### config.mk
export PLATFORM = asap7
export DESIGN_NAME = disp_sched
export DESIGN_NICKNAME = d
export VERILOG_FILES = /design/src/rtl/disp_sched.sv
export SDC_FILE = /design/constraint.sdc
export NUM_CORES = 1
export LEC_CHECK = 0
export ABC_CLOCK_PERIOD_IN_PS = 660
export BUFFER_PORTS_ARGS = -buffer_cell BUFx2_ASAP7_75t_R
export CAP_MARGIN = 40
export CORE_MARGIN = 1
export CORE_UTILIZATION = 34
export CORNER = BC
export CTS_CLUSTER_SIZE = 24
export DETAILED_ROUTE_END_ITERATION = 7
export GPL_TIMING_DRIVEN = 0
export MAX_ROUTING_LAYER = M5
export PLACE_DENSITY = 0.61
export SYNTH_ARGS = -nofsm -noshare
export SYNTH_HDL_FRONTEND = slang
export SYNTH_SLANG_ARGS = --single-unit
### constraint.sdc
# times in ps, capacitances in fF
create_clock -name clk -period 660 [get_ports clk]
set_clock_uncertainty 5 [all_clocks]
set_input_delay 33 -clock clk [delete_from_list [all_inputs] [get_ports clk]]
set_output_delay 33 -clock clk [all_outputs]
set_load 3 [all_outputs]
### src/rtl/disp_sched.sv
// Arbitrated two-digit seven-segment sequencer: picks an owner at each frame boundary, then shows
// tens, blank, ones, blank from a value latched at frame start; all outputs come straight from flops.
module disp_sched #(
  parameter int DWELL       = 4,
  parameter int BLANK       = 1,
  parameter int HOLD_FRAMES = 2
) (
  input  logic       clk,
  input  logic       reset,
  input  logic       a_req,
  input  logic [7:0] a_val,
  output logic       a_gnt,
  input  logic       b_req,
  input  logic [7:0] b_val,
  output logic       b_gnt,
  output logic [6:0] seg,
  output logic       digit_sel
);

  localparam int MAXD = (DWELL > BLANK) ? DWELL : BLANK;
  localparam int CW   = (MAXD < 2) ? 1 : $clog2(MAXD);
  localparam int HW   = $clog2(HOLD_FRAMES + 1);
  localparam logic [CW-1:0] DW_LAST  = CW'(DWELL - 1);
  localparam logic [CW-1:0] BL_LAST  = CW'(BLANK - 1);
  localparam logic [HW-1:0] HOLD_MAX = HW'(HOLD_FRAMES);

  typedef enum logic [2:0] {IDLE, TENS, BLANK_T, ONES, BLANK_O} state_t;

  state_t        state_q, state_d;
  logic [CW-1:0] cnt_q, cnt_d;
  logic [7:0]    val_q, val_d;
  logic          last_owner_q, last_owner_d;  // 0 = A, 1 = B
  logic [HW-1:0] hold_cnt_q, hold_cnt_d;
  logic [6:0]    seg_q, seg_d;
  logic          digit_sel_q, digit_sel_d;
  logic          a_gnt_q, a_gnt_d;
  logic          b_gnt_q, b_gnt_d;
  logic          frame_end;
  logic          win_b;

  function automatic logic [6:0] decode(input logic [3:0] d);
    case (d)
      4'd0:    decode = 7'b0111111;
      4'd1:    decode = 7'b0000110;
      4'd2:    decode = 7'b1011011;
      4'd3:    decode = 7'b1001111;
      4'd4:    decode = 7'b1100110;
      4'd5:    decode = 7'b1101101;
      4'd6:    decode = 7'b1111101;
      4'd7:    decode = 7'b0000111;
      4'd8:    decode = 7'b1111111;
      4'd9:    decode = 7'b1101111;
      default: decode = 7'b0000000;
    endcase
  endfunction

  always_comb begin
    state_d      = state_q;
    cnt_d        = cnt_q + 1'b1;
    val_d        = val_q;
    last_owner_d = last_owner_q;
    hold_cnt_d   = hold_cnt_q;
    frame_end    = 1'b0;
    win_b        = 1'b0;

    case (state_q)
      IDLE: frame_end = 1'b1;
      TENS: if (cnt_q == DW_LAST) begin
        cnt_d   = '0;
        state_d = (BLANK > 0) ? BLANK_T : ONES;
      end
      BLANK_T: if (cnt_q == BL_LAST) begin
        cnt_d   = '0;
        state_d = ONES;
      end
      ONES: if (cnt_q == DW_LAST) begin
        if (BLANK > 0) begin
          cnt_d   = '0;
          state_d = BLANK_O;
        end else begin
          frame_end = 1'b1;
        end
      end
      BLANK_O: if (cnt_q == BL_LAST) frame_end = 1'b1;
      default: state_d = IDLE;
    endcase

    // Ownership only changes here; a fresh start from IDLE always favours the non-last owner on a tie.
    if (frame_end) begin
      cnt_d = '0;
      if (!a_req && !b_req) begin
        state_d = IDLE;
      end else begin
        if (a_req && b_req)
          win_b = (state_q != IDLE && hold_cnt_q < HOLD_MAX) ? last_owner_q : !last_owner_q;
        else
          win_b = b_req;
        state_d      = TENS;
        val_d        = win_b ? b_val : a_val;
        last_owner_d = win_b;
        if (win_b != last_owner_q)
          hold_cnt_d = HW'(1);
        else if (hold_cnt_q != HOLD_MAX)
          hold_cnt_d = hold_cnt_q + 1'b1;
      end
    end

    seg_d = 7'b0000000;
    if (state_d == TENS) seg_d = decode(val_d[7:4]);
    if (state_d == ONES) seg_d = decode(val_d[3:0]);
    digit_sel_d = (state_d == TENS);
    a_gnt_d     = (state_d != IDLE) && !last_owner_d;
    b_gnt_d     = (state_d != IDLE) &&  last_owner_d;
  end

  always_ff @(posedge clk) begin
    if (reset) begin
      state_q      <= IDLE;
      cnt_q        <= '0;
      val_q        <= '0;
      last_owner_q <= 1'b1;
      hold_cnt_q   <= '0;
      seg_q        <= '0;
      digit_sel_q  <= 1'b0;
      a_gnt_q      <= 1'b0;
      b_gnt_q      <= 1'b0;
    end else begin
      state_q      <= state_d;
      cnt_q        <= cnt_d;
      val_q        <= val_d;
      last_owner_q <= last_owner_d;
      hold_cnt_q   <= hold_cnt_d;
      seg_q        <= seg_d;
      digit_sel_q  <= digit_sel_d;
      a_gnt_q      <= a_gnt_d;
      b_gnt_q      <= b_gnt_d;
    end
  end

  assign seg       = seg_q;
  assign digit_sel = digit_sel_q;
  assign a_gnt     = a_gnt_q;
  assign b_gnt     = b_gnt_q;

endmodule

Word level (Yosys, flattened, before mapping) --
Memory sizes are Yosys's and may differ from the RTL's. Index checks and enable logic that the tools add are counted.
Storage, ports and cells: input bits 20, bits in read-only memories 224, bits in latches 0, register bits 26, output and inout port bits 10, memories 2, word-level logic and storage cells 66, RAM bits 0
Memories:
- (no name shown) | words 16, bits a word 7, rd ports 1, clocked after Yosys merged registers in 0, wr ports 0, RTL line 42 | case (d)
- (no name shown) | words 16, bits a word 7, rd ports 1, clocked after Yosys merged registers in 0, wr ports 0, RTL line 42
Operators by class: reduce and logical (&&, ||, !) cells 18, multipliers 0, shift operators 0, divide/modulo/power cells 0, $lt $le $gt $ge 1, multiplexer cells 24, bitwise operators 1, eq/ne operators 9, add/subtract/negate cells 2
Operator list (count):
- $mux W8 | 3
- $mux W7 | 2
- $mux W3 | 4
- $pmux W3 S4 | 1
- $eq A3 B2 Y1 const B | 3
- $mux W1 | 8
- $mux W2 | 4
- $eq A3 B1 Y1 const B | 2
- $reduce_bool A3 Y1 | 2
- $reduce_or A2 Y1 | 3
- $logic_and A1 B1 Y1 | 5
- $add A2 B1 Y2 const B | 2
- $logic_not A1 Y1 | 4
- $pmux W2 S2 | 1
- $eq A3 B3 Y1 const B | 1
- $logic_not A3 Y1 | 1
- $reduce_and A3 Y1 | 1
- $eq A2 B2 Y1 const B | 1
- $logic_not A2 Y1 | 1
- $lt A2 B2 Y1 const B | 1
- $ne A2 B2 Y1 const B | 1
- $pmux W1 S2 | 1
- $reduce_bool A2 Y1 | 1
- $ne A1 B1 Y1 | 1
- $not A1 Y1 | 1

Longest topological paths before layout --
Gate-level depths: netlist (run 1). An unclocked memory read counts as a cell.
word-level depth 12, depth in mapped cells 10, mapped depth without buffers 7

Worst setup path after synthesis (run 1) --
OpenSTA, ideal clock, no wires.
path kind register to register, start point register state_q[1], end point register seg_q[3] (netlist: seg[3]), setup slack 420.2 ps, data required time 645.8 ps, setup time 9.2 ps, buffers on the path 2, clock period less this slack 239.8 ps, data arrival time 225.7 ps, cell stages (with the launch flop) 10, path through DFFHQNx1 NAND2x1 NOR2x1 OA21x2 BUFx6f AO31x2 BUFx4f OA21x2 OA211x2 AO32x1
Between the ends: cells in the longest elaborated chain, start to end 12, elaborated cells on any way between the ends 27, classes of those cells eq/ne: 6; mux: 15; reduce/logical: 4; memory: 2
Ends and longest elaborated chain:
- start, declared | RTL line 29 | state_t state_q, state_d;
- start signal, assigned | RTL line 128 | state_q <= state_d;
- $reduce_bool A3 Y1 | RTL line 95 | win_b = (state_q != IDLE && hold_cnt_q < HOLD_MAX) ? last_owner_q : !last_owner_q;
- $logic_and A1 B1 Y1 | RTL line 95
- $mux W1 | RTL line 95
- $mux W1 | RTL line 94 | if (a_req && b_req)
- $mux W1 | RTL line 91 | if (!a_req && !b_req) begin
- $mux W1 | RTL line 89 | if (frame_end) begin
- $mux W8 | RTL line 99 | val_d = win_b ? b_val : a_val;
- $mux W8 | RTL line 91
- $mux W8 | RTL line 89
- $mem_v2 Z16 W7
- $mux W7 | RTL line 109 | if (state_d == TENS) seg_d = decode(val_d[7:4]);
- $mux W7 * | RTL line 110 | if (state_d == ONES) seg_d = decode(val_d[3:0]);
- end signal, assigned | RTL line 133 | seg_q <= seg_d;
- end, declared | RTL line 34 | logic [6:0] seg_q, seg_d;
Every way passes the cells marked *; elsewhere a longest branch is shown, timed or not. The select of a mux whose other input is x is not followed. A chain may end at the register's enable or synchronous reset.

Worst setup path after layout (run 1) --
start point register state_q[1], end point register seg_q[0] (netlist: seg[0])
The elaborated chain is that of the path after synthesis.

==> reports/results.txt, run 1 <==
Area contributors post-synth -> DFFHQNx1 27%, AO31x2 11%, AND2x2 5.5%, INVx1 5.5%, OR4x1 4.0%
RSZ-0062 raised after global routing -> no
Post-DP HPWL -> 401 µm
nets@finish -> 270
critical path type -> register to register
Worst-path clk slew -> 35 ps
period utilization -> 0.383
Setup Fix Bufs, Post-CTS -> 0
GRT Total Usage -> 0.0689
hold buffer count at CTS -> 0
global-route wire length before repair -> 843 µm
min-delay src -> reset
cells on worst reg2reg path -> 8
area share of the largest cell type after synthesis -> 0.267
row count -> 33
Initial Util -> 0.351
pin count of the biggest net entering global routing -> 16
Max Fclk -> 3.95 GHz
Avg WL per Cell -> 1.66 µm
GPL Wtd Cong -> 0.562
Slew Limit Headroom -> 0.799
dpl ws -> 404 ps
Post-Synthesis Cells -> 217
Area Growth Syn to Fin -> 15.0%
count of cell types in the netlist -> 36
post_cts resized -> 0
DRT Wirelength -> 523 µm
worst hold stages -> 2
maxcap violations -> 0
status -> completed
Synth area leader -> DFFHQNx1
setup_tns -> 0 ps
ant diodes -> 0
Antenna Violating Nets Remaining -> 0
I/O Buffers -> 28
core area -> 80.8 µm²
Clock Tree Root -> BUFx2
R2R Path End -> seg[0]
post-placement cell count -> 311
Hold Crit Class -> primary input to register
area of the mapped netlist -> 28.4 µm²
sequential fraction of the synthesis area -> 0.267
warnings from Yosys -> 1
Slew Limit Fails -> 0
# H-tree levels -> 1
via count -> 1957
Worst-Margin Slew -> 64.4 ps
Worst-Skew Late Latency -> 39 ps
syn_nets -> 237
Hold Crit Endpoint -> val_q[0]
Worst EP required -> 696 ps
Pwr Density -> 5710 nW/µm²
total grt overflow -> 0
Die H -> 11.1 µm
CTS tree -> built
syn_area_per_cell -> 0.131 µm²
Worst R2R Start -> state_q[1]
crit path capture type -> register
Clock Tree Buf Depth -> 2
count of final setup violators -> 0
Max FO, Critical Path -> 10
share of layout cells above drive strength 1 -> 0.462
reg2reg setup slack -> 407 ps
vias per cell -> 6.21
WP data arrival -> 289 ps
clk sinks -> 26
die area -> 124 µm²
min cycle time layout -> 253 ps
IR drop worst, VDD -> 1.25 mV
first drt pass iteration count -> 4
Post-Layout Cell Count -> 315
DRC viols -> 0
first-iteration detailed-routing DRC count -> 21
Fin. Hold Viols -> 0
worst setup margin -> 407 ps
Pleak -> 19.9 nW
vias in the first global route -> 1789
Setup crit start kind -> register
Die Width -> 11.1 µm
IO Pins -> 30
CTS Buf Count -> 3
Seq cells post-synth -> 26
## per-layer routing
metal	up-vias	track usage	wire, µm
M2	1052	0.135	250
M7	-	-	0
M6	0	-	0
M5	0	0.00950	8
M4	10	0.0163	33
M3	72	0.0964	230
M1	823	-	-
## power by group
group          total (mW)  internal, mW  switching, mW  leakage, nW
Sequential         0.0730        0.0693        0.00366         4.16
Combinational      0.0866        0.0434         0.0432         15.6
Clock              0.0268       0.00721         0.0196        0.179
## placed cells by master, fill, tap and decap left out, types with 4 or more instances in the layout
cell type and count:
XNOR2x2 5, DFFHQNx1 26, AO21x1 12, OR3x1 7, AO31x2 14, OA211x2 5
NAND2x1 11, OA21x2 8, OR4x1 11, NOR2x1 8, AND3x1 5, INVx1 36
BUFx2 32, AO22x1 5, BUFx6f 5, OA31x2 4, AND2x2 18, AO32x1 5
OR2x2 5
## synthesized netlist by cell type
master / instances
OR3x1: 7
OA211x2: 5
BUFx6f: 5
AND2x4: 1
AND3x2: 1
AOI21x1: 1
AND4x2: 2
AND5x2: 1
MAJx2: 1
AO21x1: 12
OR2x2: 5
NAND2x1: 11
AND3x1: 5
XNOR2x2: 5
NAND3x2: 3
AND3x4: 1
AOI22x1: 1
OAI21x1: 3
OR4x2: 1
BUFx4f: 2
OR3x2: 2
BUFx2: 1
AND2x6: 1
INVx1: 36
AND4x1: 2
AO22x1: 5
NOR2x1: 8
OR4x1: 11
AND2x2: 18
AO31x2: 14
DFFHQNx1: 26
NAND2x2: 2
OA31x2: 4
AO221x1: 1
OA21x2: 8
AO32x1: 5
## through the flow
stage | hold WS [ps] | cell area, µm² | power [mW] | utilization
2_1_floorplan | 47.3 | 28.4 | 0.149 | -
3_3_place_gp | 50.1 | 32.4 | 0.162 | 0.400
3_5_place_dp | 49.1 | 32.4 | 0.162 | 0.400
4_1_cts | 7.76 | 32.7 | 0.187 | 0.404
5_1_grt | 7.83 | 32.7 | 0.193 | 0.404
6_report | 8.20 | 32.7 | 0.186 | 0.404
## layout make-up
cell class	instances	area, µm²
inverter	36	1.57
multi-input combinational	147	18.2
timing repair buffer	28	2.04
clock buffer	3	0.219
fill	392	48.2
sequential	26	7.58
tap	66	1.92
buffer	8	1.04
clock inverter	1	0.0729
## sequential cells by signal, summed over array words and instances, names as in the netlist
signal and cells:
cnt_q 2, a_gnt 1, state_q 3, seg 7, b_gnt 1, last_owner_q 1
val_q 8, hold_cnt_q 2, digit_sel 1
## how the worst max path moves through the flow
| stage | cells past startpoint | startpoint | to |
|---|---|---|---|
| after floorplan | 9 | state_q[1] | seg[3] |
| after global placement | 8 | state_q[0] | seg[1] |
| after detailed placement | 8 | state_q[1] | seg[0] |
| after CTS | 8 | state_q[1] | seg[0] |
| after global routing | 8 | state_q[1] | seg[0] |
| final | 8 | state_q[1] | seg[0] |
## critical path, stage by stage, from the launching register on
cell,delay (ps)
DFFHQNx1,60
NAND2x1,35
NOR2x1,20
OA21x2,18
BUFx6f,16
AO31x2,25
OA211x2,32
AO21x1,17
AO32x1,24
## kinds of logic after synthesis
family          share of synthesized area
flops                               0.267
buf+inv                            0.0919
compound gates                      0.302
simple gates                        0.306
xor+xnor                           0.0282
fa+ha+maj                         0.00462
Note: power is estimated with default switching activity, not from simulation.
==> run 2: changes to the inputs <==
- ABC_AREA: unset -> 1
- ABC_CLOCK_PERIOD_IN_PS: 660 -> 210
- PLACE_DENSITY: 0.61 -> 0.63
- clock period: 660 -> 210 ps (I/O delays scaled with it)
==> reports/results.txt, run 2 <==
status -> finished, violations left
failing checks -> negative setup slack
syn_nets -> 240
Slew Limit Headroom -> 0.849
core area -> 71.4 µm²
Setup crit start kind -> register
Pwr Density -> 17700 nW/µm²
Post-Synthesis Cells -> 220
Post-DP HPWL -> 352 µm
Slew Limit Fails -> 0
I/O Buffers -> 29
row count -> 31
warnings from Yosys -> 1
CP startpoint -> cnt_q[0]
ant diodes -> 0
Max FO, Critical Path -> 8
first drt pass iteration count -> 2
min cycle time layout -> 249 ps
largest register by flop count -> val_q
Fin. Hold Viols -> 0
DRC viols -> 0
Worst R2R Start -> cnt_q[0]
Clock Tree Buf Depth -> 2
crit path capture type -> register
Combinational Power Share -> 0.473
Die H -> 10.6 µm
min-delay src -> b_val[5]
Worst-Margin Slew -> 48.4 ps
count of final setup violators -> 11
# H-tree levels -> 1
clk sinks -> 26
WP data arrival -> 273 ps
P_sw -> 0.222 mW
Die Width -> 10.6 µm
vias in the first global route -> 1768
period utilization -> 1.19
buffers and inverters on the worst path -> 3
Antenna Violating Nets Remaining -> 0
CP top delay family -> compound AO/OA/AOI/OAI gates
Max stage delay on crit path -> 50 ps
die area -> 113 µm²
Worst EP required -> 234 ps
leading cell types in the layout, fill and taps excluded -> 38 x BUFx2, 37 x INVx1, 33 x AOI21x1
syn_area_per_cell -> 0.115 µm²
post-placement cell count -> 311
commonest non-fill, non-tap cell in the layout -> BUFx2
WL M2 -> 196 µm
maxcap violations -> 0
Pleak -> 19.7 nW
Seq cells post-synth -> 26
Worst-path clk slew -> 35 ps
first-iteration detailed-routing DRC count -> 21
asr flop ratio synth -> 0
global-route wire length before repair -> 780 µm
top cells by count, synth -> 38 x INVx1, 33 x AOI21x1, 26 x DFFHQNx1, 26 x NAND2x1, 23 x NOR2x1
share of layout cells above drive strength 1 -> 0.374
critical path's slowest cell -> DFFHQNx1
Area Growth Syn to Fin -> 29.9%
Area contributors post-synth -> DFFHQNx1 30%, AOI21x1 15%, NAND2x1 9.0%, NOR2x1 8.0%, OAI21x1 7.4%
CTS tree -> built
count leader, synth -> INVx1
dominant synthesized flop cell -> DFFHQNx1
Synth area leader -> DFFHQNx1
critical path type -> register to register
Worst-Skew Late Latency -> 38 ps
ordered cell list for the critical path -> NAND2x1, AO21x2, AO21x2, INVx6, BUFx6f, NOR2x1, AOI21x1, INVx2, AOI21x1, OAI21x1, NAND2x1
WHS -> 1.07 ps
count of cell types in the netlist -> 26
total grt overflow -> 0
GPL Wtd Cong -> 0.584
pin count of the biggest net entering global routing -> 16
M3 wire length -> 226 µm
vias per cell -> 5.42
switching power share of the total -> 0.383
Flop pwr share -> 0.384
IR drop worst, VDD -> 4.17 mV
nets@finish -> 307
reg2reg setup slack -> -39 ps
P_int -> 0.357 mW
Clock Tree Root -> BUFx2
Initial Util -> 0.353
Routed M4 length -> 32 µm
via count -> 1886
CTS Buf Count -> 3
RSZ-0062 raised after global routing -> yes
GRT Total Usage -> 0.0706
Hold Crit Class -> primary input to register
DRT Wirelength -> 471 µm
Max Fclk -> 4.01 GHz
clock power share -> 0.143
Post-Layout Cell Count -> 348
sequential fraction of the synthesis area -> 0.301
Avg WL per Cell -> 1.35 µm
area share of the largest cell type after synthesis -> 0.301
IO Pins -> 30
Largest register FFs -> 8
worst setup margin -> -39.1 ps
area of the mapped netlist -> 25.2 µm²
==> run 2: worst register-to-register path: cells and delay by family, from the launching register on <==
family                 cells  stage delay [ps]
AO/OA/AOI/OAI              5              109
buffers and inverters      3               45
flip-flops                 1               50
AND/OR/NAND/NOR            3               31
==> run 2: final timing paths <==
kind,to,depth (start not counted)
worst min-delay path,val_q[5],5
worst min register to register,cnt_q[0],1
worst max register to register,seg[3],11
worst max-delay path,seg[3],11
==> run 2: per-layer routing <==
metal	global-route usage	part of all wire	vias to the layer above
M7	-	0	-
M4	0.0131	0.068	17
M5	0.0196	0.032	0
M3	0.108	0.48	80
M6	-	0	0
M2	0.123	0.42	964
M1	-	-	825
==> run 2: what timing repair did <==
action / in CTS / in global routing
hold buffers: 5 / 1
gates cloned: 2 / 0
endpoints found under the hold margin: 9 / 1
setup buffers: 13 / 13
pin swaps: 11 / 15
setup endpoints to repair: 15 / 16
resized for setup: 2 / 1
==> run 2: per-stage QoR <==
stage	TNS [ps]	power [mW]	area, µm²	util	worst slack (ps)
2_1_floorplan	-246	0.422	25.4	-	-31.9
3_3_place_gp	-423	0.458	29.3	0.411	-51.4
3_5_place_dp	-421	0.459	29.3	0.411	-51.5
4_1_cts	-332	0.561	31.5	0.441	-39.9
5_1_grt	-442	0.601	32.7	0.458	-47.9
6_report	-330	0.579	32.7	0.458	-39.1
==> run 2: cell type report <==
class / count / area (µm²)
plain buffers: 5 / 0.773
clock buffers: 3 / 0.219
clock inverters: 1 / 0.0729
fillers: 382 / 38.7
inverters: 42 / 1.97
multi-input cells: 147 / 15.1
flip-flops and latches: 26 / 7.63
well taps: 62 / 1.81
repair buffers: 62 / 5.12
==> run 2: power by group through the flow <==
stage,combinational (mW),clock (mW),sequential (mW)
2_1_floorplan,0.193,0,0.230
3_3_place_gp,0.228,0,0.230
3_5_place_dp,0.229,0,0.230
4_1_cts,0.253,0.0859,0.223
5_1_grt,0.286,0.0913,0.224
6_report,0.274,0.0826,0.222
==> run 2: kinds of logic (layout without fill, tap and decap cells) <==
family,Yosys count,after routing,synth area share
AND/OR/NAND/NOR,83,83,0.307
flip-flops,26,26,0.301
AO/OA/AOI/OAI,63,63,0.284
XOR/XNOR,1,1,0.00637
buffers and inverters,47,113,0.101
==> run 3: changes to the inputs <==
- CORE_UTILIZATION: 34 -> 45
- PLACE_DENSITY: 0.63 -> 0.7
- TNS_END_PERCENT: unset -> 20
==> reports/results.txt, run 3 (synthesis results as in run 2) <==
DRC viols -> 0
WHS -> 1.46 ps
first-iteration detailed-routing DRC count -> 6
Worst-Skew Late Latency -> 39 ps
Avg WL per Cell -> 1.35 µm
GPL Wtd Cong -> 0.536
maxcap violations -> 0
critical path type -> register to register
Worst path most repeated cell -> AOI21x1
CP top delay family -> compound AO/OA/AOI/OAI gates
IO Pins -> 30
RSZ-0062 raised after global routing -> yes
die area -> 89.9 µm²
row count -> 27
Antenna Violating Nets Remaining -> 0
I/O Buffers -> 29
buffers and inverters on the worst path -> 4
Max Fclk -> 4.03 GHz
Area Growth Syn to Fin -> 26.4%
core area -> 54.3 µm²
failing checks -> negative setup slack
Max stage delay on crit path -> 51 ps
leading cell types in the layout, fill and taps excluded -> 37 x INVx1, 36 x BUFx2, 33 x AOI21x1
ordered cell list for the critical path -> NAND2x2, INVx2, NAND2x1, AOI21x1, OAI21x1, BUFx6f, BUFx12f, AOI21x1, AOI21x1, INVx2, AOI21x1, OAI21x1, NAND2x1
Worst-Margin Slew -> 46.9 ps
IR drop worst, VDD -> 3.83 mV
Worst-path clk slew -> 35 ps
CTS Buf Count -> 3
CTS tree -> built
WP data arrival -> 272 ps
Clock Tree Root -> BUFx2
Post-DP HPWL -> 344 µm
DRT Wirelength -> 451 µm
cells on worst reg2reg path -> 13
Fin. Hold Viols -> 0
commonest non-fill, non-tap cell in the layout -> INVx1
via count -> 1887
critical path's slowest cell -> DFFHQNx2
pin count of the biggest net entering global routing -> 16
total power -> 0.567 mW
# H-tree levels -> 1
worst setup margin -> -38.0 ps
largest register by flop count -> val_q
period utilization -> 1.18
share of layout cells above drive strength 1 -> 0.358
Max FO, Critical Path -> 6
global-route wire length before repair -> 778 µm
vias in the first global route -> 1826
clk sinks -> 26
Pwr Density -> 17800 nW/µm²
nets@finish -> 300
Hold Crit Class -> primary input to register
Worst EP required -> 234 ps
worst hold stages -> 4
Slew Limit Headroom -> 0.853
Layout Utilization -> 0.586
Initial Util -> 0.464
total grt overflow -> 0
GRT Total Usage -> 0.0883
crit path capture type -> register
Die H -> 9.48 µm
min cycle time layout -> 248 ps
Stages on worst setup path -> 13
Die Width -> 9.48 µm
Pleak -> 19.2 nW
count of final setup violators -> 10
first drt pass iteration count -> 2
vias per cell -> 5.67
Setup crit start kind -> register
status -> finished, violations left
ant diodes -> 0
Clock Tree Buf Depth -> 2
Largest register FFs -> 8
Slew Limit Fails -> 0
-- run 3: final timing paths --
path	from	endpoint	slack, ps
max	state_q[0]	seg[1]	-38
max reg2reg	state_q[0]	seg[1]	-38
min reg2reg	cnt_q[0]	cnt_q[0]	42
min	reset	last_owner_q	1
-- run 3: cell type report --
class,instances,area (µm²)
Inverter,42,1.97
Timing Repair Buffer,55,4.48
Sequential cell,26,7.63
Buffer,5,0.773
Multi-Input combinational cell,147,15.1
Tap cell,54,1.57
Clock inverter,1,0.0729
Clock buffer,3,0.219
Fill cell,307,22.5
-- run 3: where the power goes --
part	internal, mW	switching, mW
clock	0.0226	0.0616
sequential	0.214	0.00890
combinational	0.111	0.150
-- run 3: what timing repair did --
item,4_1_cts,5_1_grt
endpoints found under the setup margin,16,15
setup buffers,16,5
gates resized for setup,4,0
hold buffers,3,0
hold endpoints to repair,6,0
cloned,2,0
pin swaps,5,4
-- run 3: per-stage QoR --
stage / area (µm²) / setup WS, ps / setup TNS, ps / instances
2_1_floorplan: 25.4 / -31.9 / -248 / 220
3_3_place_gp: 29.1 / -47.6 / -386 / 303
3_5_place_dp: 29.1 / -48.2 / -392 / 303
4_1_cts: 31.3 / -36.2 / -301 / 328
5_1_grt: 31.8 / -48.3 / -416 / 333
6_report: 31.8 / -38.0 / -313 / 333
-- run 3: worst reg2reg max path, stage by stage (launching register included) --
cell      delay [ps]
DFFHQNx2          51
NAND2x2           17
INVx2              7
NAND2x1            8
AOI21x1            8
OAI21x1           21
BUFx6f            21
BUFx12f           15
AOI21x1            8
AOI21x1           16
INVx2             12
AOI21x1           23
OAI21x1           14
NAND2x1           11
-- run 3: metal layers --
metal | up-vias | routed length [µm] | track usage
M1 | 811 | - | -
M2 | 970 | 183 | 0.155
M3 | 86 | 218 | 0.137
M4 | 20 | 34 | 0.0161
M5 | 0 | 15 | 0.0216
M6 | 0 | 0 | -
M7 | - | 0 | -
